The PDK used here is IHP SG13G2 with a modified .lib file: the timing, capacitance and power values were changed, while the .lef, .gds and wire RC files are unchanged. All results below are for the modified .lib, and differ from what the original PDK gives.

[src/rtl/banco_regs_pkg.sv]
// Shared definitions for the banco_regs_param register file.
//   BANCO_DATA_W / BANCO_ADDR_W : default register width and address width
//   DEPTH                       : number of registers at the default address width
//   reg_data_t / reg_addr_t     : data and address types at the default widths
package banco_regs_pkg;

    localparam int BANCO_DATA_W = 16;
    localparam int BANCO_ADDR_W = 4;
    localparam int DEPTH        = 2 ** BANCO_ADDR_W;

    typedef logic [BANCO_DATA_W-1:0] reg_data_t;
    typedef logic [BANCO_ADDR_W-1:0] reg_addr_t;

endpackage

[src/rtl/banco_regs_param_scoreboard.sv]
// reg_scoreboard: one pending bit per register for RAW hazard detection.
// Ports:
//   clk, rst             clock and synchronous active-high reset
//   wr_en, wr_addr       writeback; clears the pending bit of wr_addr
//   rsv_en, rsv_addr     issue reservation; sets the pending bit of rsv_addr
//   rd_addr_a/b          decode read addresses
//   pend_a/pend_b        raw pending bit at each read address
//   pend_cnt             number of pending bits currently set
// With ZERO_REG != 0, writes and reserves to register 0 are dropped, so its
// pending bit stays clear after reset.
module reg_scoreboard
    import banco_regs_pkg::*;
#(
    parameter int ADDR_W   = BANCO_ADDR_W,
    parameter int ZERO_REG = 0
) (
    input  logic              clk,
    input  logic              rst,
    input  logic              wr_en,
    input  logic [ADDR_W-1:0] wr_addr,
    input  logic              rsv_en,
    input  logic [ADDR_W-1:0] rsv_addr,
    input  logic [ADDR_W-1:0] rd_addr_a,
    input  logic [ADDR_W-1:0] rd_addr_b,
    output logic              pend_a,
    output logic              pend_b,
    output logic [ADDR_W:0]   pend_cnt
);

    localparam int N_REGS = 2 ** ADDR_W;

    logic [N_REGS-1:0] pend_r;
    logic [N_REGS-1:0] pend_next_s;
    logic              wr_ok_s;
    logic              rsv_ok_s;
    logic [ADDR_W:0]   cnt_s;

    // Qualify strobes against the hard-wired zero register.
    always_comb begin
        wr_ok_s  = wr_en;
        rsv_ok_s = rsv_en;
        if ((ZERO_REG != 0) && (wr_addr == {ADDR_W{1'b0}})) begin
            wr_ok_s = 1'b0;
        end else begin
            wr_ok_s = wr_en;
        end
        if ((ZERO_REG != 0) && (rsv_addr == {ADDR_W{1'b0}})) begin
            rsv_ok_s = 1'b0;
        end else begin
            rsv_ok_s = rsv_en;
        end
    end

    // Next pending vector: clear on write first, then set on reserve, so a
    // same-address write+reserve leaves the bit set for the new producer.
    always_comb begin
        pend_next_s = pend_r;
        if (wr_ok_s) begin
            pend_next_s[wr_addr] = 1'b0;
        end else begin
            pend_next_s[wr_addr] = pend_r[wr_addr];
        end
        if (rsv_ok_s) begin
            pend_next_s[rsv_addr] = 1'b1;
        end else begin
            pend_next_s[rsv_addr] = pend_next_s[rsv_addr];
        end
    end

    // Pending-bit state register.
    always_ff @(posedge clk) begin
        if (rst) begin
            pend_r <= {N_REGS{1'b0}};
        end else begin
            pend_r <= pend_next_s;
        end
    end

    // Popcount of pending bits; one spare bit so a full vector does not wrap.
    always_comb begin
        cnt_s = {(ADDR_W+1){1'b0}};
        for (int i = 0; i < N_REGS; i++) begin
            cnt_s = cnt_s + {{ADDR_W{1'b0}}, pend_r[i]};
        end
    end

    assign pend_a   = pend_r[rd_addr_a];
    assign pend_b   = pend_r[rd_addr_b];
    assign pend_cnt = cnt_s;

endmodule

[src/rtl/banco_regs_param.sv]
// banco_regs_param: parametrised register file with two combinational read
// ports, one write port, synchronous clear and a RAW-hazard scoreboard.
// Ports:
//   clk, rst                     clock and synchronous active-high reset
//   rd_addr_a/b -> rd_data_a/b   combinational reads
//   busy_a/b                     register at the read address has a pending write
//   wr_en, wr_addr, wr_data      write port (posedge)
//   rsv_en, rsv_addr             mark a destination register pending
//   pend_cnt                     number of pending registers
// Optional feature macro: BANCO_BYPASS_EN enables write-through forwarding
// from the write port to matching read ports in the same cycle (not while
// rst is high, never for the zero register).
module banco_regs_param
    import banco_regs_pkg::*;
#(
    parameter int DATA_W   = BANCO_DATA_W,
    parameter int ADDR_W   = BANCO_ADDR_W,
    parameter int ZERO_REG = 0
) (
    input  logic              clk,
    input  logic              rst,
    input  logic [ADDR_W-1:0] rd_addr_a,
    input  logic [ADDR_W-1:0] rd_addr_b,
    output logic [DATA_W-1:0] rd_data_a,
    output logic [DATA_W-1:0] rd_data_b,
    output logic              busy_a,
    output logic              busy_b,
    input  logic              wr_en,
    input  logic [ADDR_W-1:0] wr_addr,
    input  logic [DATA_W-1:0] wr_data,
    input  logic              rsv_en,
    input  logic [ADDR_W-1:0] rsv_addr,
    output logic [ADDR_W:0]   pend_cnt
);

    localparam int N_REGS = 2 ** ADDR_W;

    logic [DATA_W-1:0] mem_r [N_REGS];
    logic              wr_ok_s;
    logic              fwd_a_s;
    logic              fwd_b_s;
    logic              pend_a_s;
    logic              pend_b_s;

    reg_scoreboard #(
        .ADDR_W   (ADDR_W),
        .ZERO_REG (ZERO_REG)
    ) u_scoreboard (
        .clk       (clk),
        .rst       (rst),
        .wr_en     (wr_en),
        .wr_addr   (wr_addr),
        .rsv_en    (rsv_en),
        .rsv_addr  (rsv_addr),
        .rd_addr_a (rd_addr_a),
        .rd_addr_b (rd_addr_b),
        .pend_a    (pend_a_s),
        .pend_b    (pend_b_s),
        .pend_cnt  (pend_cnt)
    );

    // Writes to the hard-wired zero register are dropped.
    always_comb begin
        wr_ok_s = wr_en;
        if ((ZERO_REG != 0) && (wr_addr == {ADDR_W{1'b0}})) begin
            wr_ok_s = 1'b0;
        end else begin
            wr_ok_s = wr_en;
        end
    end

    // Storage array: synchronous clear has priority over the write port.
    always_ff @(posedge clk) begin
        if (rst) begin
            for (int i = 0; i < N_REGS; i++) begin
                mem_r[i] <= {DATA_W{1'b0}};
            end
        end else if (wr_ok_s) begin
            mem_r[wr_addr] <= wr_data;
        end
    end

    // Forwarding select per read port; wr_ok_s already excludes the zero register.
    always_comb begin
        fwd_a_s = 1'b0;
        fwd_b_s = 1'b0;
`ifdef BANCO_BYPASS_EN
        fwd_a_s = wr_ok_s && !rst && (wr_addr == rd_addr_a);
        fwd_b_s = wr_ok_s && !rst && (wr_addr == rd_addr_b);
`else
        fwd_a_s = 1'b0;
        fwd_b_s = 1'b0;
`endif
    end

    // Read port A: forwarded data, forced zero register, or stored contents.
    always_comb begin
        rd_data_a = mem_r[rd_addr_a];
        busy_a    = pend_a_s;
        if (fwd_a_s) begin
            rd_data_a = wr_data;
            busy_a    = 1'b0;
        end else if ((ZERO_REG != 0) && (rd_addr_a == {ADDR_W{1'b0}})) begin
            rd_data_a = {DATA_W{1'b0}};
            busy_a    = 1'b0;
        end else begin
            rd_data_a = mem_r[rd_addr_a];
            busy_a    = pend_a_s;
        end
    end

    // Read port B: same selection as port A.
    always_comb begin
        rd_data_b = mem_r[rd_addr_b];
        busy_b    = pend_b_s;
        if (fwd_b_s) begin
            rd_data_b = wr_data;
            busy_b    = 1'b0;
        end else if ((ZERO_REG != 0) && (rd_addr_b == {ADDR_W{1'b0}})) begin
            rd_data_b = {DATA_W{1'b0}};
            busy_b    = 1'b0;
        end else begin
            rd_data_b = mem_r[rd_addr_b];
            busy_b    = pend_b_s;
        end
    end

endmodule

[config.mk]
export PLATFORM = ihp-sg13g2
export DESIGN_NAME = banco_regs_param
export DESIGN_NICKNAME = d
export VERILOG_FILES = /design/src/rtl/banco_regs_pkg.sv /design/src/rtl/banco_regs_param_scoreboard.sv /design/src/rtl/banco_regs_param.sv
export SDC_FILE = /design/constraint.sdc
export NUM_CORES = 1
export LEC_CHECK = 0
export BUFFER_PORTS_ARGS = -buffer_cell sg13g2_buf_2
export CORE_UTILIZATION = 61
export DETAILED_ROUTE_END_ITERATION = 10
export LIB_FILES = /design/modified/sg13g2_stdcell_typ_1p20V_25C.lib
export PLACE_DENSITY = 0.82
export SKIP_CTS_REPAIR_TIMING = 1
export SYNTH_ARGS = -nofsm -noshare
export SYNTH_HDL_FRONTEND = slang
export SYNTH_SLANG_ARGS = --single-unit
[constraint.sdc]
create_clock -name clk -period 3.8 [get_ports clk]
set_input_delay 0.57 -clock clk [delete_from_list [all_inputs] [get_ports clk]]
set_output_delay 0.57 -clock clk [all_outputs]
set_load 0.05 [all_outputs]
[ihp-sg13g2_excerpts/config.mk]
# Some lines of ihp-sg13g2/config.mk
# A value set with ?= is a default, which the design's own settings replace.
export DONT_USE_CELLS += \
sg13g2_lgcp_1 \
sg13g2_sighold \
sg13g2_slgcp_1 \
sg13g2_dfrbp_2
export CORE_MARGIN ?= 17.5
export PLACE_DENSITY ?= 0.65
export MIN_ROUTING_LAYER    ?= Metal2
export MAX_ROUTING_LAYER    ?= Metal5
[ihp-sg13g2_excerpts/tech.lef]
# Some lines of ihp-sg13g2/lef/sg13g2_tech.lef
LAYER Metal1
  TYPE ROUTING ;
  DIRECTION HORIZONTAL ;
  PITCH 0.42 ;
  WIDTH 0.16 ;
END Metal1
LAYER Metal2
  TYPE ROUTING ;
  DIRECTION VERTICAL ;
  PITCH 0.48 ;
  WIDTH 0.20 ;
END Metal2
LAYER Metal3
  TYPE ROUTING ;
  DIRECTION HORIZONTAL ;
  PITCH 0.42 ;
  WIDTH 0.20 ;
END Metal3
LAYER Metal4
  TYPE ROUTING ;
  DIRECTION VERTICAL ;
  PITCH 0.48 ;
  WIDTH 0.20 ;
END Metal4
LAYER Metal5
  TYPE ROUTING ;
  DIRECTION HORIZONTAL ;
  PITCH 0.42 ;
  WIDTH 0.20 ;
END Metal5
# Some lines of ihp-sg13g2/lef/sg13g2_stdcell.lef
SITE CoreSite
  CLASS CORE ;
  SIZE 0.48 BY 3.78 ;
END CoreSite
[ihp-sg13g2_excerpts/setRC.tcl]
# Some lines of ihp-sg13g2/setRC.tcl
# Resistance in kohm and capacitance in pF, per um of wire. Final timing uses extracted values instead.
set_layer_rc -layer Metal2 -resistance 2.53519E-03 -capacitance 1.69121E-04
set_layer_rc -layer Metal3 -resistance 1.54329E-03 -capacitance 1.82832E-04
set_layer_rc -layer Metal4 -resistance 6.31424E-04 -capacitance 1.66454E-04
set_layer_rc -layer Metal5 -resistance 6.84051E-04 -capacitance 8.57431E-05
set_wire_rc -signal -resistance 2.07259E-03 -capacitance 1.73072E-04
set_wire_rc -clock -resistance 2.48603E-03 -capacitance 1.44812E-04
[ihp-sg13g2_excerpts/modified/cells.lib]
/* modified .lib: these are not the original PDK's values */
/* An excerpt, not the whole library; the values are the modified ones that the flow read. It holds,
   for a selection of cell families, the type with the most instances after synthesis of run 1. It
   also covers part of the worst setup path after layout of run 1. Delay tables are given for some
   arcs of that path, cut to the rows and columns near its slews and loads. Where several tables fit
   an arc's edges, the slowest sets its delay; tables that set no delay on this path are left out.
   The other tables are samples, cut to their first index points. Other cells, attributes and tables
   are omitted. */
/* /design/modified/sg13g2_stdcell_typ_1p20V_25C.lib (modified) */
library (sg13g2_stdcell_typ_1p20V_25C) {
  delay_model : table_lookup;
  capacitive_load_unit (1,pf);
  leakage_power_unit : "1pW";
  time_unit : "1ns";
  voltage_unit : "1V";
  input_threshold_pct_fall : 50;
  input_threshold_pct_rise : 50;
  nom_voltage : 1.2;
  output_threshold_pct_fall : 50;
  output_threshold_pct_rise : 50;
  slew_lower_threshold_pct_fall : 20;
  slew_lower_threshold_pct_rise : 20;
  slew_upper_threshold_pct_fall : 80;
  slew_upper_threshold_pct_rise : 80;
  power_lut_template (POWER_7x7ds1) {
    variable_1 : input_transition_time;
    variable_2 : total_output_net_capacitance;
  }
  lu_table_template (TIMING_DELAY_7x7ds1) {
    variable_1 : input_net_transition;
    variable_2 : total_output_net_capacitance;
  }
  power_lut_template (passive_POWER_7x1ds1) {
    variable_1 : input_transition_time;
  }
  cell (sg13g2_a221oi_1) {
    area : 14.5152;
    pin (Y) {
      direction : "output";
      function : "!((A1*A2)+(B1*B2)+C1)";
      timing () {
        related_pin : "A2";
        timing_sense : negative_unate;
        timing_type : combinational;
        when : "(A1 * B1 * !B2 * !C1)";
        cell_rise (TIMING_DELAY_7x7ds1) {
          index_1 ("0.174, 0.3294");
          index_2 ("0.001, 0.0234, 0.039");
          values ( \
            "0.250786, 0.552369, 0.756099", \
            "0.296336, 0.614998, 0.821114" \
          );
        }
      }
    }
    pin (A1) {
      direction : "input";
      capacitance : 0.00234357;
    }
    pin (A2) {
      direction : "input";
      capacitance : 0.00237195;
    }
    pin (B1) {
      direction : "input";
      capacitance : 0.00231038;
    }
    pin (B2) {
      direction : "input";
      capacitance : 0.00238627;
    }
    pin (C1) {
      direction : "input";
      capacitance : 0.00225616;
    }
  }
  cell (sg13g2_a22oi_1) {
    area : 10.8486;
    cell_leakage_power : 65.2665;
    pin (Y) {
      direction : "output";
      function : "!((A1*A2)+(B1*B2))";
      internal_power () {
        related_pin : "B2";
        rise_power (POWER_7x7ds1) {
          index_1 ("0.0186, 0.0966, 0.174");
          index_2 ("0.001, 0.0234");
          values ( \
            "0.00295782, 0.00323712", \
            "0.00265514, 0.00297866", \
            "0.00271504, 0.00295647" \
          );
        }
      }
    }
    pin (A1) {
      direction : "input";
      capacitance : 0.00245185;
    }
    pin (A2) {
      direction : "input";
      capacitance : 0.0024456;
    }
    pin (B1) {
      direction : "input";
      capacitance : 0.00239992;
    }
    pin (B2) {
      direction : "input";
      capacitance : 0.00238216;
    }
  }
  cell (sg13g2_and2_1) {
    area : 9.072;
    cell_leakage_power : 108.712;
    pin (X) {
      direction : "output";
      function : "(A*B)";
    }
    pin (A) {
      direction : "input";
      capacitance : 0.00216118;
    }
    pin (B) {
      direction : "input";
      capacitance : 0.0021557;
    }
  }
  cell (sg13g2_and4_1) {
    area : 14.5152;
    pin (X) {
      direction : "output";
      function : "(A*B*C*D)";
      timing () {
        related_pin : "A";
        timing_sense : positive_unate;
        timing_type : combinational;
        cell_rise (TIMING_DELAY_7x7ds1) {
          index_1 ("0.174, 0.3294, 0.6408, 1.263");
          index_2 ("0.001, 0.0234");
          values ( \
            "0.188636, 0.283242", \
            "0.230173, 0.327036", \
            "0.289604, 0.393598", \
            "0.372907, 0.492559" \
          );
        }
      }
    }
    pin (A) {
      direction : "input";
      capacitance : 0.0020143;
    }
    pin (B) {
      direction : "input";
      capacitance : 0.00212142;
    }
    pin (C) {
      direction : "input";
      capacitance : 0.00211751;
    }
    pin (D) {
      direction : "input";
      capacitance : 0.00212428;
    }
  }
  cell (sg13g2_buf_1) {
    area : 7.2576;
    cell_leakage_power : 62.8807;
    pin (X) {
      direction : "output";
      function : "A";
      timing () {
        related_pin : "A";
        timing_sense : positive_unate;
        timing_type : combinational;
        cell_fall (TIMING_DELAY_7x7ds1) {
          index_1 ("0.0966, 0.174, 0.3294");
          index_2 ("0.001, 0.0234");
          values ( \
            "0.140189, 0.233103", \
            "0.17289, 0.268081", \
            "0.217669, 0.319126" \
          );
        }
      }
    }
    pin (A) {
      direction : "input";
      capacitance : 0.00226339;
    }
  }
  cell (sg13g2_dfrbpq_1) {
    area : 48.9888;
    cell_leakage_power : 377.782;
    pin (Q) {
      direction : "output";
      function : "IQ";
    }
    pin (CLK) {
      direction : "input";
      capacitance : 0.0025758;
      internal_power () {
        rise_power (passive_POWER_7x1ds1) {
          index_1 ("0.0186, 0.0966");
          values ( \
            "0.0166807, 0.0160974" \
          );
        }
      }
    }
    pin (D) {
      direction : "input";
      capacitance : 0.00132025;
    }
    pin (RESET_B) {
      direction : "input";
      capacitance : 0.00473059;
    }
    ff (IQ,IQN) {
      clear : "RESET_B'";
      clocked_on : "CLK";
      next_state : "D";
    }
  }
  cell (sg13g2_dfrbpq_2) {
    area : 50.8032;
    pin (Q) {
      direction : "output";
      function : "IQ";
      timing () {
        related_pin : "CLK";
        timing_sense : non_unate;
        timing_type : rising_edge;
        cell_rise (TIMING_DELAY_7x7ds1) {
          index_1 ("0.0186, 0.0966");
          index_2 ("0.001, 0.0468");
          values ( \
            "0.197625, 0.282309", \
            "0.241933, 0.326606" \
          );
        }
      }
    }
    pin (CLK) {
      direction : "input";
      capacitance : 0.00258453;
    }
    pin (D) {
      direction : "input";
      capacitance : 0.00132365;
    }
    pin (RESET_B) {
      direction : "input";
      capacitance : 0.00477157;
    }
    ff (IQ,IQN) {
      clear : "RESET_B'";
      clocked_on : "CLK";
      next_state : "D";
    }
  }
  cell (sg13g2_inv_1) {
    area : 5.4432;
    cell_leakage_power : 39.062;
    pin (Y) {
      direction : "output";
      function : "!(A)";
      timing () {
        related_pin : "A";
        timing_sense : negative_unate;
        timing_type : combinational;
        cell_rise (TIMING_DELAY_7x7ds1) {
          index_1 ("0.0186, 0.0966, 0.174");
          index_2 ("0.001, 0.0234");
          values ( \
            "0.0329035, 0.135835", \
            "0.0637334, 0.203806", \
            "0.0791349, 0.257648" \
          );
        }
      }
    }
    pin (A) {
      direction : "input";
      capacitance : 0.00266673;
    }
  }
  cell (sg13g2_mux4_1) {
    area : 38.1024;
    cell_leakage_power : 399.879;
    pin (X) {
      direction : "output";
      function : "(A0*(!S0*!S1))+(A1*(S0*!S1))+(A2*(!S0*S1))+(A3*(S0*S1))";
      timing () {
        related_pin : "A0";
        timing_sense : positive_unate;
        timing_type : combinational;
        cell_rise (TIMING_DELAY_7x7ds1) {
          index_1 ("0.0186, 0.0966");
          index_2 ("0.001, 0.0234");
          values ( \
            "0.214489, 0.338793", \
            "0.265896, 0.39041" \
          );
        }
      }
      internal_power () {
        related_pin : "S1";
        rise_power (POWER_7x7ds1) {
          index_1 ("0.0186, 0.0966");
          index_2 ("0.001, 0.0234");
          values ( \
            "0.00989051, 0.0102884", \
            "0.0102807, 0.0107627" \
          );
        }
      }
    }
    pin (A0) {
      direction : "input";
      capacitance : 0.00228157;
    }
    pin (A1) {
      direction : "input";
      capacitance : 0.00226299;
    }
    pin (A2) {
      direction : "input";
      capacitance : 0.00228046;
    }
    pin (A3) {
      direction : "input";
      capacitance : 0.0023311;
    }
    pin (S0) {
      direction : "input";
      capacitance : 0.006764;
    }
    pin (S1) {
      direction : "input";
      capacitance : 0.0041148;
    }
  }
  cell (sg13g2_nand2_1) {
    area : 7.2576;
    cell_leakage_power : 65.8089;
    pin (Y) {
      direction : "output";
      function : "!(A*B)";
      timing () {
        related_pin : "A";
        timing_sense : negative_unate;
        timing_type : combinational;
        cell_rise (TIMING_DELAY_7x7ds1) {
          index_1 ("0.0186, 0.0966");
          index_2 ("0.001, 0.0234, 0.039");
          values ( \
            "0.0261257, 0.0998893, 0.14961", \
            "0.0502614, 0.14894, 0.200435" \
          );
        }
      }
    }
    pin (A) {
      direction : "input";
      capacitance : 0.00193357;
    }
    pin (B) {
      direction : "input";
      capacitance : 0.00199534;
    }
  }
  cell (sg13g2_nor2_1) {
    area : 7.2576;
    cell_leakage_power : 74.6312;
    pin (Y) {
      direction : "output";
      function : "!(A+B)";
      timing () {
        related_pin : "A";
        timing_sense : negative_unate;
        timing_type : combinational;
        cell_rise (TIMING_DELAY_7x7ds1) {
          index_1 ("0.0186, 0.0966, 0.174");
          index_2 ("0.001, 0.0234");
          values ( \
            "0.0625024, 0.257646", \
            "0.0977598, 0.30402", \
            "0.116917, 0.344482" \
          );
        }
      }
    }
    pin (A) {
      direction : "input";
      capacitance : 0.00304068;
    }
    pin (B) {
      direction : "input";
      capacitance : 0.00291906;
    }
  }
  cell (sg13g2_o21ai_1) {
    area : 9.072;
    cell_leakage_power : 97.5128;
    pin (Y) {
      direction : "output";
      function : "!((A1+A2)*B1)";
      timing () {
        related_pin : "A1";
        timing_sense : negative_unate;
        timing_type : combinational;
        cell_fall (TIMING_DELAY_7x7ds1) {
          index_1 ("0.174, 0.3294, 0.6408");
          index_2 ("0.001, 0.0234");
          values ( \
            "0.149211, 0.342455", \
            "0.18504, 0.422551", \
            "0.228403, 0.54524" \
          );
        }
      }
    }
    pin (A1) {
      direction : "input";
      capacitance : 0.00300068;
    }
    pin (A2) {
      direction : "input";
      capacitance : 0.00297313;
    }
    pin (B1) {
      direction : "input";
      capacitance : 0.00285657;
    }
  }
  cell (sg13g2_or2_1) {
    area : 9.072;
    cell_leakage_power : 57.4475;
    pin (X) {
      direction : "output";
      function : "(A+B)";
      timing () {
        related_pin : "A";
        timing_sense : positive_unate;
        timing_type : combinational;
        cell_rise (TIMING_DELAY_7x7ds1) {
          index_1 ("0.0186, 0.0966");
          index_2 ("0.001, 0.0234");
          values ( \
            "0.0952597, 0.206756", \
            "0.158066, 0.270447" \
          );
        }
      }
    }
    pin (A) {
      direction : "input";
      capacitance : 0.00172812;
    }
    pin (B) {
      direction : "input";
      capacitance : 0.00160798;
    }
  }
  cell (sg13g2_tiehi) {
    area : 7.2576;
    cell_leakage_power : 31.3557;
    pin (L_HI) {
      direction : "output";
      function : "1";
    }
  }
  cell (sg13g2_xnor2_1) {
    area : 14.5152;
    cell_leakage_power : 103.227;
    pin (Y) {
      direction : "output";
      function : "!(A^B)";
    }
    pin (A) {
      direction : "input";
      capacitance : 0.00539692;
    }
    pin (B) {
      direction : "input";
      capacitance : 0.00488478;
    }
  }
  cell (sg13g2_xor2_1) {
    area : 14.5152;
    pin (X) {
      direction : "output";
      function : "(A^B)";
      timing () {
        related_pin : "B";
        timing_sense : positive_unate;
        timing_type : combinational;
        when : "!A";
        cell_rise (TIMING_DELAY_7x7ds1) {
          index_1 ("0.0186, 0.0966");
          index_2 ("0.001, 0.0234");
          values ( \
            "0.124266, 0.337556", \
            "0.176252, 0.393148" \
          );
        }
      }
    }
    pin (A) {
      direction : "input";
      capacitance : 0.00551546;
    }
    pin (B) {
      direction : "input";
      capacitance : 0.00493019;
    }
  }
}
# results with the modified .lib
# After elaboration in Yosys (flattened, before gate mapping)
# Memories as Yosys holds them, arrays and structs flattened.
# Index checks and enable logic that the tools add are counted.
word_totals:
  reg_bits: 16
  ram_bits: 256
  input_bits: 36
  output_inout_bits: 39
  elab_cells: 53
  n_memories: 1
classes:
  n_addsub: 15
  n_lt_le_gt_ge: 6
  mux: 24
  bitwise_logic: 3
  n_reduce_logical: 3
mem_list:
  columns: ["memory", "depth", "word_bits", "rd", "rd_ports_with_merged_regs", "write_ports", "line", "text"]
  rows:
  - ["mem_r", 16, 16, 2, 0, 16, "banco_regs_param.sv:38", "logic [DATA_W-1:0] mem_r [N_REGS];"]
op_table:
  columns: ["op", "count"]
  rows:
  - ["$add 5x1->5", 14]
  - ["$mux 16", 3]
  - ["$bwmux 16", 2]
  - ["$lt 4x5->1 const B", 4]
  - ["$and 16x16->16", 1]
  - ["$bmux 1 s4", 4]
  - ["$not 16->16", 1]
  - ["$or 16x16->16", 1]
  - ["$reduce_or 16->1", 1]
  - ["$mux 1", 12]
  - ["$demux 1 s4", 2]
  - ["$ge 4x1->1 const B", 2]
  - ["$mux 4", 1]
  - ["$add 1x1->2", 1]
  - ["$logic_and 1x1->1", 2]

# Logic depth before layout (Yosys ltp)
# Gate-level depths: netlist of run 1.
depth:
  ltp_word: 15
  ltp_mapped: 12
  ltp_nobuf: 9

# Hierarchy
# From an unflattened synthesis of run 1, not the netlist that was laid out.
hier_totals:
  hier_cells: 1394
  hier_area_um2: 30726.1
modules_own_cells:
  columns: ["mod", "instances", "cells_each", "area_per_inst_um2", "seq_area_each_um2"]
  rows:
  - ["banco_regs_param", 1, 1170, 27581.9, 12541.1]
  - ["reg_scoreboard", 1, 224, 3144.2, 783.8]

# Worst setup path before layout of run 1
# Ideal clock, no wire load.
synth_timing:
  kind: "register to output"
  startpoint: "register u_scoreboard.pend_r[8]"
  endpoint: "output port pend_cnt[4]"
  t_arrival_ns: 3.409
  t_required_ns: 3.230
  setup_slack_ns: -0.179
  path_stages_with_launch: 12
  path_buffers: 2
  cell_sequence: "dfrbpq_1 -> buf_8 -> xor2_1 -> xnor2_1 -> xnor2_1 -> xnor2_1 -> a21oi_1 -> or4_1 -> o21ai_1 -> buf_8 -> nand2_1 -> nor4_1"
synth_via:
  elab_chain_cells: 8
synth_lines:
  columns: ["item", "line", "text"]
  rows:
  - ["start, declared", "banco_regs_param_scoreboard.sv:32", "logic [N_REGS-1:0] pend_r;"]
  - ["start signal, assigned", "banco_regs_param_scoreboard.sv:73", "pend_r <= {N_REGS{1'b0}};"]
  - ["start signal, assigned", "banco_regs_param_scoreboard.sv:75", "pend_r <= pend_next_s;"]
  - ["$add 5x1->5 (8 in series)", "banco_regs_param_scoreboard.sv:83", "cnt_s = cnt_s + {{ADDR_W{1'b0}}, pend_r[i]};"]
  - ["end, declared", "banco_regs_param.sv:33", "output logic [ADDR_W:0] pend_cnt"]
# No other way between the ends.

# Worst setup path in the final report of run 1
layout_timing:
  startpoint: "register u_scoreboard.pend_r[8]"
  endpoint: "output port pend_cnt[2]"
# The elaborated chain is that of the path after synthesis.

# The excerpt's cells in the synthesized netlist of run 1
synth_cells_by_type:
  columns: ["cell_type", "count", "total_area_um2"]
  rows:
  - ["dfrbpq_1", 272, 13325.0]
  - ["inv_1", 261, 1420.7]
  - ["a22oi_1", 258, 2798.9]
  - ["mux4_1", 170, 6477.4]
  - ["buf_1", 145, 1052.4]
  - ["nand2_1", 27, 196.0]
  - ["o21ai_1", 23, 208.7]
  - ["nor2_1", 21, 152.4]
  - ["xnor2_1", 19, 275.8]
  - ["and2_1", 8, 72.6]
  - ["or2_1", 5, 45.4]
  - ["a221oi_1", 4, 58.1]
  - ["xor2_1", 4, 58.1]
  - ["and4_1", 1, 14.5]
  - ["tiehi", 1, 7.3]
  - ["types not in the excerpt (16)", 82, 861.8]
  - ["total", 1301, 27024.8]

# Worst setup path after layout of run 1, arc by arc
# Loads are pin plus wire capacitance. Wire resistance can move a delay away from a plain table lookup.
layout_path_start:
  kind: "register to output"
  launch_clk_at_ns: 0.5576
layout_arcs:
  columns: ["cell_type", "arc", "edge_in_out", "input_wire_delay_ns", "input_slew_ns", "fanout", "load_cap_pF", "cell_delay_ns"]
  rows:
  - ["dfrbpq_2", "CLK -> Q", "rise -> rise", 0.0000, 0.0432, 4, 0.0179, 0.2427]
  - ["xor2_1", "B -> X", "rise -> rise", 0.0004, 0.0578, 2, 0.0095, 0.2322]
  - ["xnor2_1", "A -> Y", "rise -> rise", 0.0001, 0.1728, 2, 0.0107, 0.2697]
  - ["xnor2_1", "A -> Y", "rise -> fall", 0.0001, 0.2153, 3, 0.0136, 0.2860]
  - ["buf_1", "A -> X", "fall -> fall", 0.0001, 0.1900, 1, 0.0066, 0.2015]
  - ["a21oi_1", "A2 -> Y", "fall -> rise", 0.0001, 0.0576, 4, 0.0150, 0.2264]
  - ["o21ai_1", "A1 -> Y", "rise -> fall", 0.0001, 0.2306, 2, 0.0089, 0.2362]
  - ["a221oi_1", "A2 -> Y", "fall -> rise", 0.0001, 0.1883, 4, 0.0134, 0.4222]
  - ["and4_1", "A -> X", "rise -> rise", 0.0001, 0.3525, 2, 0.0127, 0.2853]
  - ["xnor2_1", "B -> Y", "rise -> fall", 0.0001, 0.0898, 1, 0.0030, 0.1242]
  - ["a221oi_1", "B1 -> Y", "fall -> rise", 0.0000, 0.0759, 1, 0.0048, 0.2210]
  - ["buf_4", "A -> X", "rise -> rise", 0.0000, 0.2106, 1, 0.0540, 0.3248]
layout_path_end:
  t_arrival_ns: 3.6322
  t_required_ns: 3.2300
  setup_slack_ns: -0.4022

# results with the modified .lib
==> results of run 1 <==
-- flip-flops by register name (all words and copies together) (netlist names) --
register             flops
mem_r                  256
u_scoreboard.pend_r     16
-- cells in the mapped netlist (all sizes together) --
| library cell | instances | share of area, % |
|---|---|---|
| nand3 | 4 | 0.13 |
| xnor2 | 19 | 1.0 |
| dfrbpq | 272 | 49 |
| nor4 | 3 | 0.12 |
| nor2b | 7 | 0.23 |
| mux4 | 170 | 24 |
| and3 | 2 | 0.094 |
| and4 | 1 | 0.054 |
| inv | 261 | 5.3 |
| or4 | 1 | 0.054 |
| nand2 | 27 | 0.73 |
| tiehi | 1 | 0.027 |
| a21oi | 24 | 0.81 |
| nand4 | 2 | 0.081 |
| o21ai | 23 | 0.77 |
| nand2b | 9 | 0.30 |
| nor3 | 13 | 0.44 |
| a21o | 7 | 0.33 |
| nor2 | 22 | 0.60 |
| and2 | 8 | 0.27 |
| nand3b | 1 | 0.047 |
| xor2 | 4 | 0.21 |
| or2 | 5 | 0.17 |
| or3 | 2 | 0.094 |
| a221oi | 4 | 0.21 |
| buf | 151 | 4.3 |
| a22oi | 258 | 10 |
-- metal layers --
metal	routed length [µm]	GRT usage, %
Metal5	204	0.0739
Metal4	5790	1.19
Metal3	26900	20.3
Metal2	31800	35.5
-- placed cells by master, fill, tap and decap left out, drive strengths merged, types with 9 or more instances in the layout --
cell and instances:
inv 261, nand2 27, a21oi 24, tiehi 272, a22oi 258, dfrbpq 272, nor3 13, o21ai 23
xnor2 19, mux4 170, nor2 22, buf 310, nand2b 9
-- cells by family after synthesis --
group / count (synthesis)
other cells: 1
compound gates: 316
xor+xnor: 23
buf+inv: 412
flops: 272
mux: 170
simple gates: 107
-- report_power, final --
group | switching, µW | internal, µW | total [µW]
sequential | 19.0 | 5890 | 5910
combinational | 262 | 381 | 642
clock | 849 | 2850 | 3700
total | 1130 | 9120 | 10300
-- path summary, 6_finish.rpt --
check / start / to / slack (ns) / cells past startpoint
max: u_scoreboard.pend_r[8]$_SDFF_PP0_ / pend_cnt[2] / -0.40 / 11
min: wr_data[4] / mem_r[0][4]$_SDFFCE_PN0P_ / 0.30 / 3
max reg2reg: u_scoreboard.pend_r[3]$_SDFF_PP0_ / u_scoreboard.pend_r[3]$_SDFF_PP0_ / 2.85 / 3
min reg2reg: u_scoreboard.pend_r[8]$_SDFF_PP0_ / u_scoreboard.pend_r[8]$_SDFF_PP0_ / 0.41 / 2
-- final cells by class --
class / instances / share of cell area [%]
Timing Repair Buffer: 261 / 7.16
Inverter: 261 / 4.41
Multi-Input combinational cell: 616 / 34.6
Sequential cell: 272 / 41.4
Clock buffer: 49 / 6.29
Tie cell: 272 / 6.13
-- worst max-delay path, cell delays in order (launching register included) --
cell	delay, ns
dfrbpq_2	0.24
xor2_1	0.23
xnor2_1	0.27
xnor2_1	0.29
buf_1	0.20
a21oi_1	0.23
o21ai_1	0.24
a221oi_1	0.42
and4_1	0.29
xnor2_1	0.12
a221oi_1	0.22
buf_4	0.32
-- stage by stage --
step	utilization, %	worst slack [ns]	hold slack (ns)
final	73.7	-0.402	0.304
after global routing	73.7	-0.765	0.273
after CTS	73.2	-0.609	0.279
after detailed placement	68.6	0.0197	0.409
after global placement	68.6	0.188	0.402
after floorplan	-	-0.0226	0.357
==> impl_results.md, run 1 <==
* Status: complete, but fails checks
* Failing checks: setup timing
* Global route total overflow at 0
* Worst VDD drop at between 6 and 7 mV
* Largest net degree at the start of global routing at 9
* Chip height at 246 µm
* Cts bufs inserted at 43
* Hold crit path type: in -> reg
* Ys Warns at 1
* RSZ-0062 raised after global routing: true
* Post-DR vias/cell at 7.10
* Root buf cell: buf_8
* Max_slew headroom at approximately 54%
* CP Launch Type: flop
* # diodes at 0
* Leak at ~0.56 µW
* Area after DPL at around 30000 µm²
* First-pass GRT wire length at 95600 µm
* H-Tree Depth at 3
* Tapcells at 0
* Post-Layout Cell Count at 1731
* Filler cell count at ~1700
* Detailed placement HPWL at about 48000 µm
* Compound-Gate Fraction of Synth Area at 12.5%
* Count of different cell masters after synthesis at 31
* Post-Syn Area per Cell at between 20 and 25 µm²
* DRT Wirelength at approximately 65000 µm
* DRT Pass-1 Iters at 6
* Seq cells post-synth at about 270
* Post-DRT Antenna Nets at 0
* Overall Power at roughly 10000 µW
* Finished Cell Area at around 32000 µm²
* Placement Rows at between 50 and 60
* Vias in the first global route at 12200
* Core region area at about 44000 µm²
* Initial antenna violation count at 0
* TritonCTS Sinks at 272
* Maxcap violations at 0
* Final Max Tran Viols at 0
* Routed wire per std cell at about 37 µm
* Fin crit share at 111%
* Via count at between 10000 and 15000
* PortBufs at 74
* Xor/xnor cell area share of the yosys netlist at ~1.2%
* Register area at approximately 13000 µm²
* Pins over their fanout limit at 0
* CP arrival at around 3.6 ns
* Post-layout minimum cycle time at about 4.2 ns
* Setup ws final at -0.402 ns
* Fmax at around 240 MHz
* Setup Skew at 0 ns
* # setup viols final at 4
* Proportion of layout cells with a drive suffix above 1 at a little under a tenth
* Power per cell area at 318 nW/µm²
* Die width at about 250 µm
* Slew @ Worst Pin at 1.14 ns
* Simple-gate share of the synthesized area at 3.42%
* CTS clk-pin slew, worst paths at ~0.050 ns
* Residual DRC count at 0
* Layout Nets at around 1800
* Hold Fails Final Rpt at 0
* Mux contribution to synthesized area at a little under a quarter
* Sequential element share of the synthesized area at 49.3%
* Crit-path max FO at 4
* Gpl congestion at ~0.50
* Initial DRC count at roughly 1100
* Critical path data required time at between 3 and 4 ns
* Die area at 60300 µm²
* Multi-input logic area at ~11000 µm²
* WS Path Type: reg -> out
* Overall routing resource usage at between 10% and 20%
* Crit end category: output pin
* Setup total negative slack at -1.36 ns
* Starting Density at 61.9%
* Clock Path Buffers at 3
* Largest family of logic cells by synthesized area: multiplexers
* Synthesized area at between 20000 and 30000 µm²
* Syn Inst Count at 1301
* Layout area overhead at 19.1%
* CTS tree: built
* Placed Cells at roughly 1700
* Worst-Skew Late Latency at 0.57 ns
* Io pins at 75
Note: power is estimated with default switching activity, not from simulation.
==> run 2: changes to the inputs <==
CELL_PAD_IN_SITES_DETAIL_PLACEMENT = 0   (was unset)
CELL_PAD_IN_SITES_GLOBAL_PLACEMENT = 2   (was unset)
CORE_UTILIZATION = 45   (was 61)
PLACE_DENSITY = unset   (was 0.82)
PLACE_DENSITY_LB_ADDON = 0.1   (was unset)
# results with the modified .lib
==> run 2 against run 1 <==
The flow still finishes with violations (setup timing). Highest routed layer unchanged. Utilization fell by 19 points. Flip-flop and latch count did not move. Critical endpoint unchanged. Die area rose by 30%.
==> impl_results.md, run 2 (synthesis gave the netlist of run 1 again) <==
* Slew @ Worst Pin at between 0.9 and 1 ns
* CTS clk-pin slew, worst paths at around 0.050 ns
* Reg2Reg Capture Point: u_scoreboard.pend_r[3]$_SDFF_PP0_
* DRT Pass-1 Iters at 5
* Critical path data required time at about 3.2 ns
* Crit-path max FO at 4
* Starting Density at 45.6%
* Layout Nets at about 1800
* Proportion of layout cells with a drive suffix above 1 at between 10% and 20%
* Root buf cell: buf_8
* # diodes at 0
* Post-layout minimum cycle time at roughly 4.2 ns
* Fmax at between 200 and 250 MHz
* Status: complete, but fails checks
* WS Path Type: reg -> out
* Final Max Tran Viols at 0
* DRT Wirelength at 68600 µm
* R2r setup slk at ~2.8 ns
* Hold depth at 3
* Pins over their fanout limit at 0
* Worst VDD drop at about 8.5 mV
* Tapcells at 0
* Die area at between 70000 and 80000 µm²
* Setup ws final at -0.396 ns
* Fin crit share at 110%
* Placement Rows at 64
* Setup Skew at 0 ns
* Routed wire per std cell at just under 40 µm
* Clock Path Buffers at 3
* Residual DRC count at 0
* RSZ-0062 raised after global routing: true
* Overall Power at between 10000 and 15000 µW
* Post-DRT Antenna Nets at 0
* Initial antenna violation count at 0
* Max_slew headroom at a little over three fifths
* Worst Setup EP: pend_cnt[2]
* Core region area at around 60000 µm²
* H-Tree Depth at 3
* Io pins at between 70 and 80
* Place WS at -0.0623 ns
* Biggest register: mem_r
* Max FFs per register at between 200 and 300
* Via count at 11300
* Hold crit path type: in -> reg
* Commonest non-fill, non-tap cells in the layout: tiehi (272), dfrbpq_1 (270), inv_1 (261)
* Commonest non-fill, non-tap cell in the layout: tiehi
* Post-DR vias/cell at between 6 and 7
* Biggest regs: mem_r x256, u_scoreboard.pend_r x16
* # setup viols final at 4
* RR Startpoint: u_scoreboard.pend_r[3]$_SDFF_PP0_
* CP Launch Type: flop
* Overall routing resource usage at between 10% and 20%
* Vias in the first global route at around 12000
* CP arrival at roughly 3.6 ns
* Detailed placement HPWL at approximately 50000 µm
* Die width at between 200 and 300 µm
* Failing checks: setup timing
* Crit end category: output pin
* Cts bufs inserted at 43
* Cells on worst reg2reg path at 3
* TritonCTS Sinks at 272
* Hold Fails Final Rpt at 0
* First-pass GRT wire length at slightly below 100000 µm
* Worst setup startpoint: u_scoreboard.pend_r[6]$_SDFF_PP0_
* PortBufs at 74
* Leak at between 1 and 1.5 µW
* Worst-Skew Late Latency at 0.56 ns
* Largest net degree at the start of global routing at 9
* CTS tree: built
* Power per cell area at 318 nW/µm²
* Gpl congestion at roughly 0.46
* Layout area overhead at 19.8%
* Maxcap violations at 0
* Chip height at roughly 280 µm
* Global route total overflow at 0
* Initial DRC count at between 600 and 700
-- run 2: changes by cell type in the layout (fill, tap and decap cells not counted), moves of 3 or more --
cell      before  now
buf_8         24   31
a21oi_1       24   21
a21oi_2        0    3
dfrbpq_1     265  270
buf_2         87   98
dfrbpq_2       7    2
buf_1        158  147
-- run 2: final cells by class --
class | count | area, µm²
Sequential cell | 272 | 13300
Multi-Input combinational cell | 616 | 11200
Inverter | 261 | 1420
Tie cell | 272 | 1970
Clock buffer | 49 | 2030
Timing Repair Buffer | 268 | 2490
Fill cell | 3207 | 26800
-- run 2: metrics by stage --
stage | hold slack, ns | util, % | area (µm²) | cells | TNS [ns]
2_1_floorplan | 0.357 | - | 29000 | 1572 | -0.0226
3_3_place_gp | 0.407 | 50.9 | 30100 | 1671 | 0
3_5_place_dp | 0.414 | 50.9 | 30100 | 1671 | -0.0623
4_1_cts | 0.273 | 54.3 | 32200 | 1720 | -2.33
5_1_grt | 0.267 | 54.7 | 32400 | 1738 | -2.27
6_report | 0.304 | 54.7 | 32400 | 1738 | -1.19
-- run 2: power breakdown --
| group | internal (µW) | total [µW] | switching (µW) |
|---|---|---|---|
| Clock | 2850 | 3720 | 870 |
| Sequential | 5890 | 5910 | 17.0 |
| Combinational | 398 | 671 | 273 |
-- run 2: worst min path at each step --
stage	from	end	slack (ns)
6_report	wr_data[1]	mem_r[0][1]$_SDFFCE_PN0P_	0.30
4_1_cts	wr_data[1]	mem_r[0][1]$_SDFFCE_PN0P_	0.27
5_1_grt	wr_data[1]	mem_r[0][1]$_SDFFCE_PN0P_	0.27
3_5_place_dp	u_scoreboard.pend_r[6]$_SDFF_PP0_	u_scoreboard.pend_r[6]$_SDFF_PP0_	0.41
3_3_place_gp	u_scoreboard.pend_r[6]$_SDFF_PP0_	u_scoreboard.pend_r[6]$_SDFF_PP0_	0.41
2_1_floorplan	u_scoreboard.pend_r[11]$_SDFF_PP0_	u_scoreboard.pend_r[11]$_SDFF_PP0_	0.36
-- run 2: routing by layer --
| layer | GRT usage (%) | wire length [µm] | share of wire (%) | vias to the layer above |
|---|---|---|---|---|
| Metal5 | 0 | 18 | 0.026 | - |
| Metal1 | - | - | - | 5698 |
| Metal2 | 25.7 | 34000 | 50 | 5407 |
| Metal4 | 0.340 | 1880 | 2.7 | 8 |
| Metal3 | 19.6 | 32700 | 48 | 236 |
-- run 2: critical path, cell delays in order (launching register included) --
cell and delay [ns]:
dfrbpq_2 0.24, xor2_1 0.24, xnor2_1 0.30, xnor2_1 0.29
buf_2 0.23, a21oi_2 0.14, o21ai_1 0.22, a221oi_1 0.44
and4_1 0.29, xnor2_1 0.13, a221oi_1 0.23, buf_4 0.33
==> run 3: changes to the inputs <==
CORE_UTILIZATION = 46   (was 45)
SYNTH_HIERARCHICAL = 1   (was unset)
# results with the modified .lib
==> run 3 against run 2 <==
The run still ends with setup timing unresolved. Total power decreased by 0.12%. Sequential share of layout area decreased by 3.6 points. Utilization decreased by 1.2 points. Design area increased by 9.5%. Register-to-register slack got worse by 0.09 ns. Highest routed layer unchanged.
==> impl_results.md, run 3 <==
* GR Util Metal3 at 17.3%
* GR Util Metal4 at less than 1%
* Initial DRC count at 644
* CP Launch Type: flop
* Leak at 1.23 µW
* Placement Rows at a little under 70
* TritonCTS Sinks at between 200 and 300
* Place WS at a little under 0.08 ns
* Starting Density at a little under half
* Residual DRC count at 0
* Count leader, synth: dfrbpq_1
* Hold crit path type: in -> reg
* Tapcells at 0
* Detailed placement HPWL at around 51000 µm
* Slew @ Worst Pin at ~1.1 ns
* Top FF cell, synth: dfrbpq_1
* Critical path data required time at ~3.2 ns
* Syn Inst Count at between 1000 and 1500
* Overall routing resource usage at 10.2%
* Filler cell count at ~3600
* Post-layout minimum cycle time at roughly 4.2 ns
* CP arrival at between 3 and 4 ns
* H-Tree Depth at 3
* Hold slack at 0.312 ns
* Hold depth at 2
* Clock share of power at between 30% and 40%
* Most Used Layer, Global Route: Metal2
* Status: complete, but fails checks
* Commonest non-fill, non-tap cell in the layout: tiehi
* Metal2 Use GR at roughly a quarter
* Seq cells post-synth at between 200 and 300
* Hold Fails Final Rpt at 0
* Initial antenna violation count at 0
* WS Path Type: reg -> out
* Layout Nets at approximately 1900
* Pins over their fanout limit at 0
* Clock Path Buffers at 3
* Largest net degree at the start of global routing at 9
* Proportion of layout cells with a drive suffix above 1 at between 10 and 15%
* Finished Cell Area at ~35000 µm²
* Final Max Tran Viols at 0
* Io pins at 75
* # setup viols final at 4
* Cell Int Power at 9130 µW
* Layout area overhead at 15.4%
* Sequential share of power at a little under three fifths
* Via count at 11900
* Die width at 293 µm
* Largest area contributor in the netlist: dfrbpq_1
* Maxcap violations at 0
* Switching Share at between 10% and 20%
* Ys Warns at 4
* Synthesized area at a little over 30000 µm²
* Post-synth top cells: dfrbpq_1 (272), nor2b_1 (267), mux2_1 (258), mux4_1 (138), buf_1 (75)
* Biggest regs: mem_r x256, u_scoreboard/pend_r x16
* # diodes at 0
* Failing checks: setup timing
* Setup ws final at -0.364 ns
* DRT Wirelength at ~67000 µm
* Cts bufs inserted at 43
* Commonest non-fill, non-tap cells in the layout: tiehi (272), dfrbpq_1 (270), nor2b_1 (266)
* DRT Pass-1 Iters at 4
* Post-Syn Area per Cell at roughly 22 µm²
* Synth top area share at a little over two fifths
* Fin crit share at 110%
* Switch Pwr at about 1200 µW
* CTS tree: built
* RSZ-0062 raised after global routing: true
* Max FFs per register at 256
* Fmax at between 200 and 250 MHz
* Cells on worst reg2reg path at 3
* PortBufs at 74
* CTS clk-pin slew, worst paths at approximately 0.05 ns
* Biggest register: mem_r
* Root buf cell: buf_8
* Chip height at 293 µm
* Setup Skew at 0 ns
* Worst-Skew Late Latency at between 0.5 and 0.6 ns
* Count of different cell masters after synthesis at 37
* First-pass GRT wire length at 98900 µm
* Global route total overflow at 0
* Sequential element share of the synthesized area at between 40 and 50%
* Gpl congestion at between 0.4 and 0.5
* Vias in the first global route at between 10000 and 15000
* Logic pwr share at 6.3%
* Core region area at ~66000 µm²
* Post-DRT Antenna Nets at 0
* Crit end category: output pin
* Routed wire per std cell at approximately 36 µm
* Worst VDD drop at approximately 4.0 mV
* Max_slew headroom at between 50% and 60%
* Post-DR vias/cell at 6.36
* Crit-path max FO at 6
* Die area at 86100 µm²
* Area after DPL at ~33000 µm²
* Power per cell area at around 290 nW/µm²
* Largest cells by area after synthesis: dfrbpq_1 (43%), mux4_1 (17%), mux2_1 (15%)
## run 3: worst max-delay path: stages, from the launching register on
cell      delay (ns)
dfrbpq_1        0.28
xnor2_1         0.27
xor2_1          0.36
buf_1           0.27
xnor2_1         0.23
buf_1           0.20
buf_1           0.17
o21ai_1         0.23
a21oi_1         0.16
o21ai_1         0.17
nand4_1         0.18
xnor2_1         0.19
buf_4           0.29
## run 3: path summary, 6_finish.rpt
check                                     startpoint                            endpoint  slack, ns
hold reg to reg    u_scoreboard/pend_r[4]$_SDFF_PP0_   u_scoreboard/pend_r[4]$_SDFF_PP0_       0.47
setup / recovery   u_scoreboard/pend_r[0]$_SDFF_PP0_                         pend_cnt[1]      -0.36
hold / removal                            wr_data[1]          mem_r[13][1]$_SDFFCE_PN0P_       0.31
setup reg to reg  u_scoreboard/pend_r[14]$_SDFF_PP0_  u_scoreboard/pend_r[14]$_SDFF_PP0_       2.73
## run 3: metrics by stage
stage / utilization (%) / power, µW / instances / TNS [ns]
2_1_floorplan: - / 6480 / 1664 / 0
5_1_grt: 53.5 / 10500 / 1863 / -2.64
6_report: 53.5 / 10300 / 1863 / -0.989
4_1_cts: 53.3 / 10300 / 1856 / -2.04
3_3_place_gp: 50.2 / 6620 / 1807 / 0
3_5_place_dp: 50.2 / 6620 / 1807 / 0
## run 3: power groups by stage
stage,combinational [µW],sequential [µW],clock [µW]
after detailed placement,628,6000,0
after global placement,628,5990,0
final,649,5910,3730
after CTS,630,5910,3760
after global routing,689,5910,3870
after floorplan,487,5990,0
## run 3: cells by family after synthesis
logic type | after synthesis | share of synthesized area, %
flops | 272 | 43.4
simple gates | 415 | 12.5
buf+inv | 165 | 6.62
other cells | 2 | 0.0472
xor+xnor | 23 | 1.09
compound gates | 121 | 4.06
mux | 396 | 32.3
## run 3: layer usage
metal,wire length (µm),vias to the layer above
Metal1,-,6119
Metal2,34800,5522
Metal3,31200,209
Metal4,1200,3
Metal5,24,-
## run 3: final cells by class
type | count | area [µm²] | share of cell area (%)
Clock buffer | 49 | 2030 | 5.71
Inverter | 12 | 70.8 | 0.200
Multi-Input combinational cell | 955 | 15400 | 43.4
Sequential cell | 272 | 13300 | 37.6
Tie cell | 272 | 1970 | 5.57
Timing Repair Buffer | 303 | 2660 | 7.50
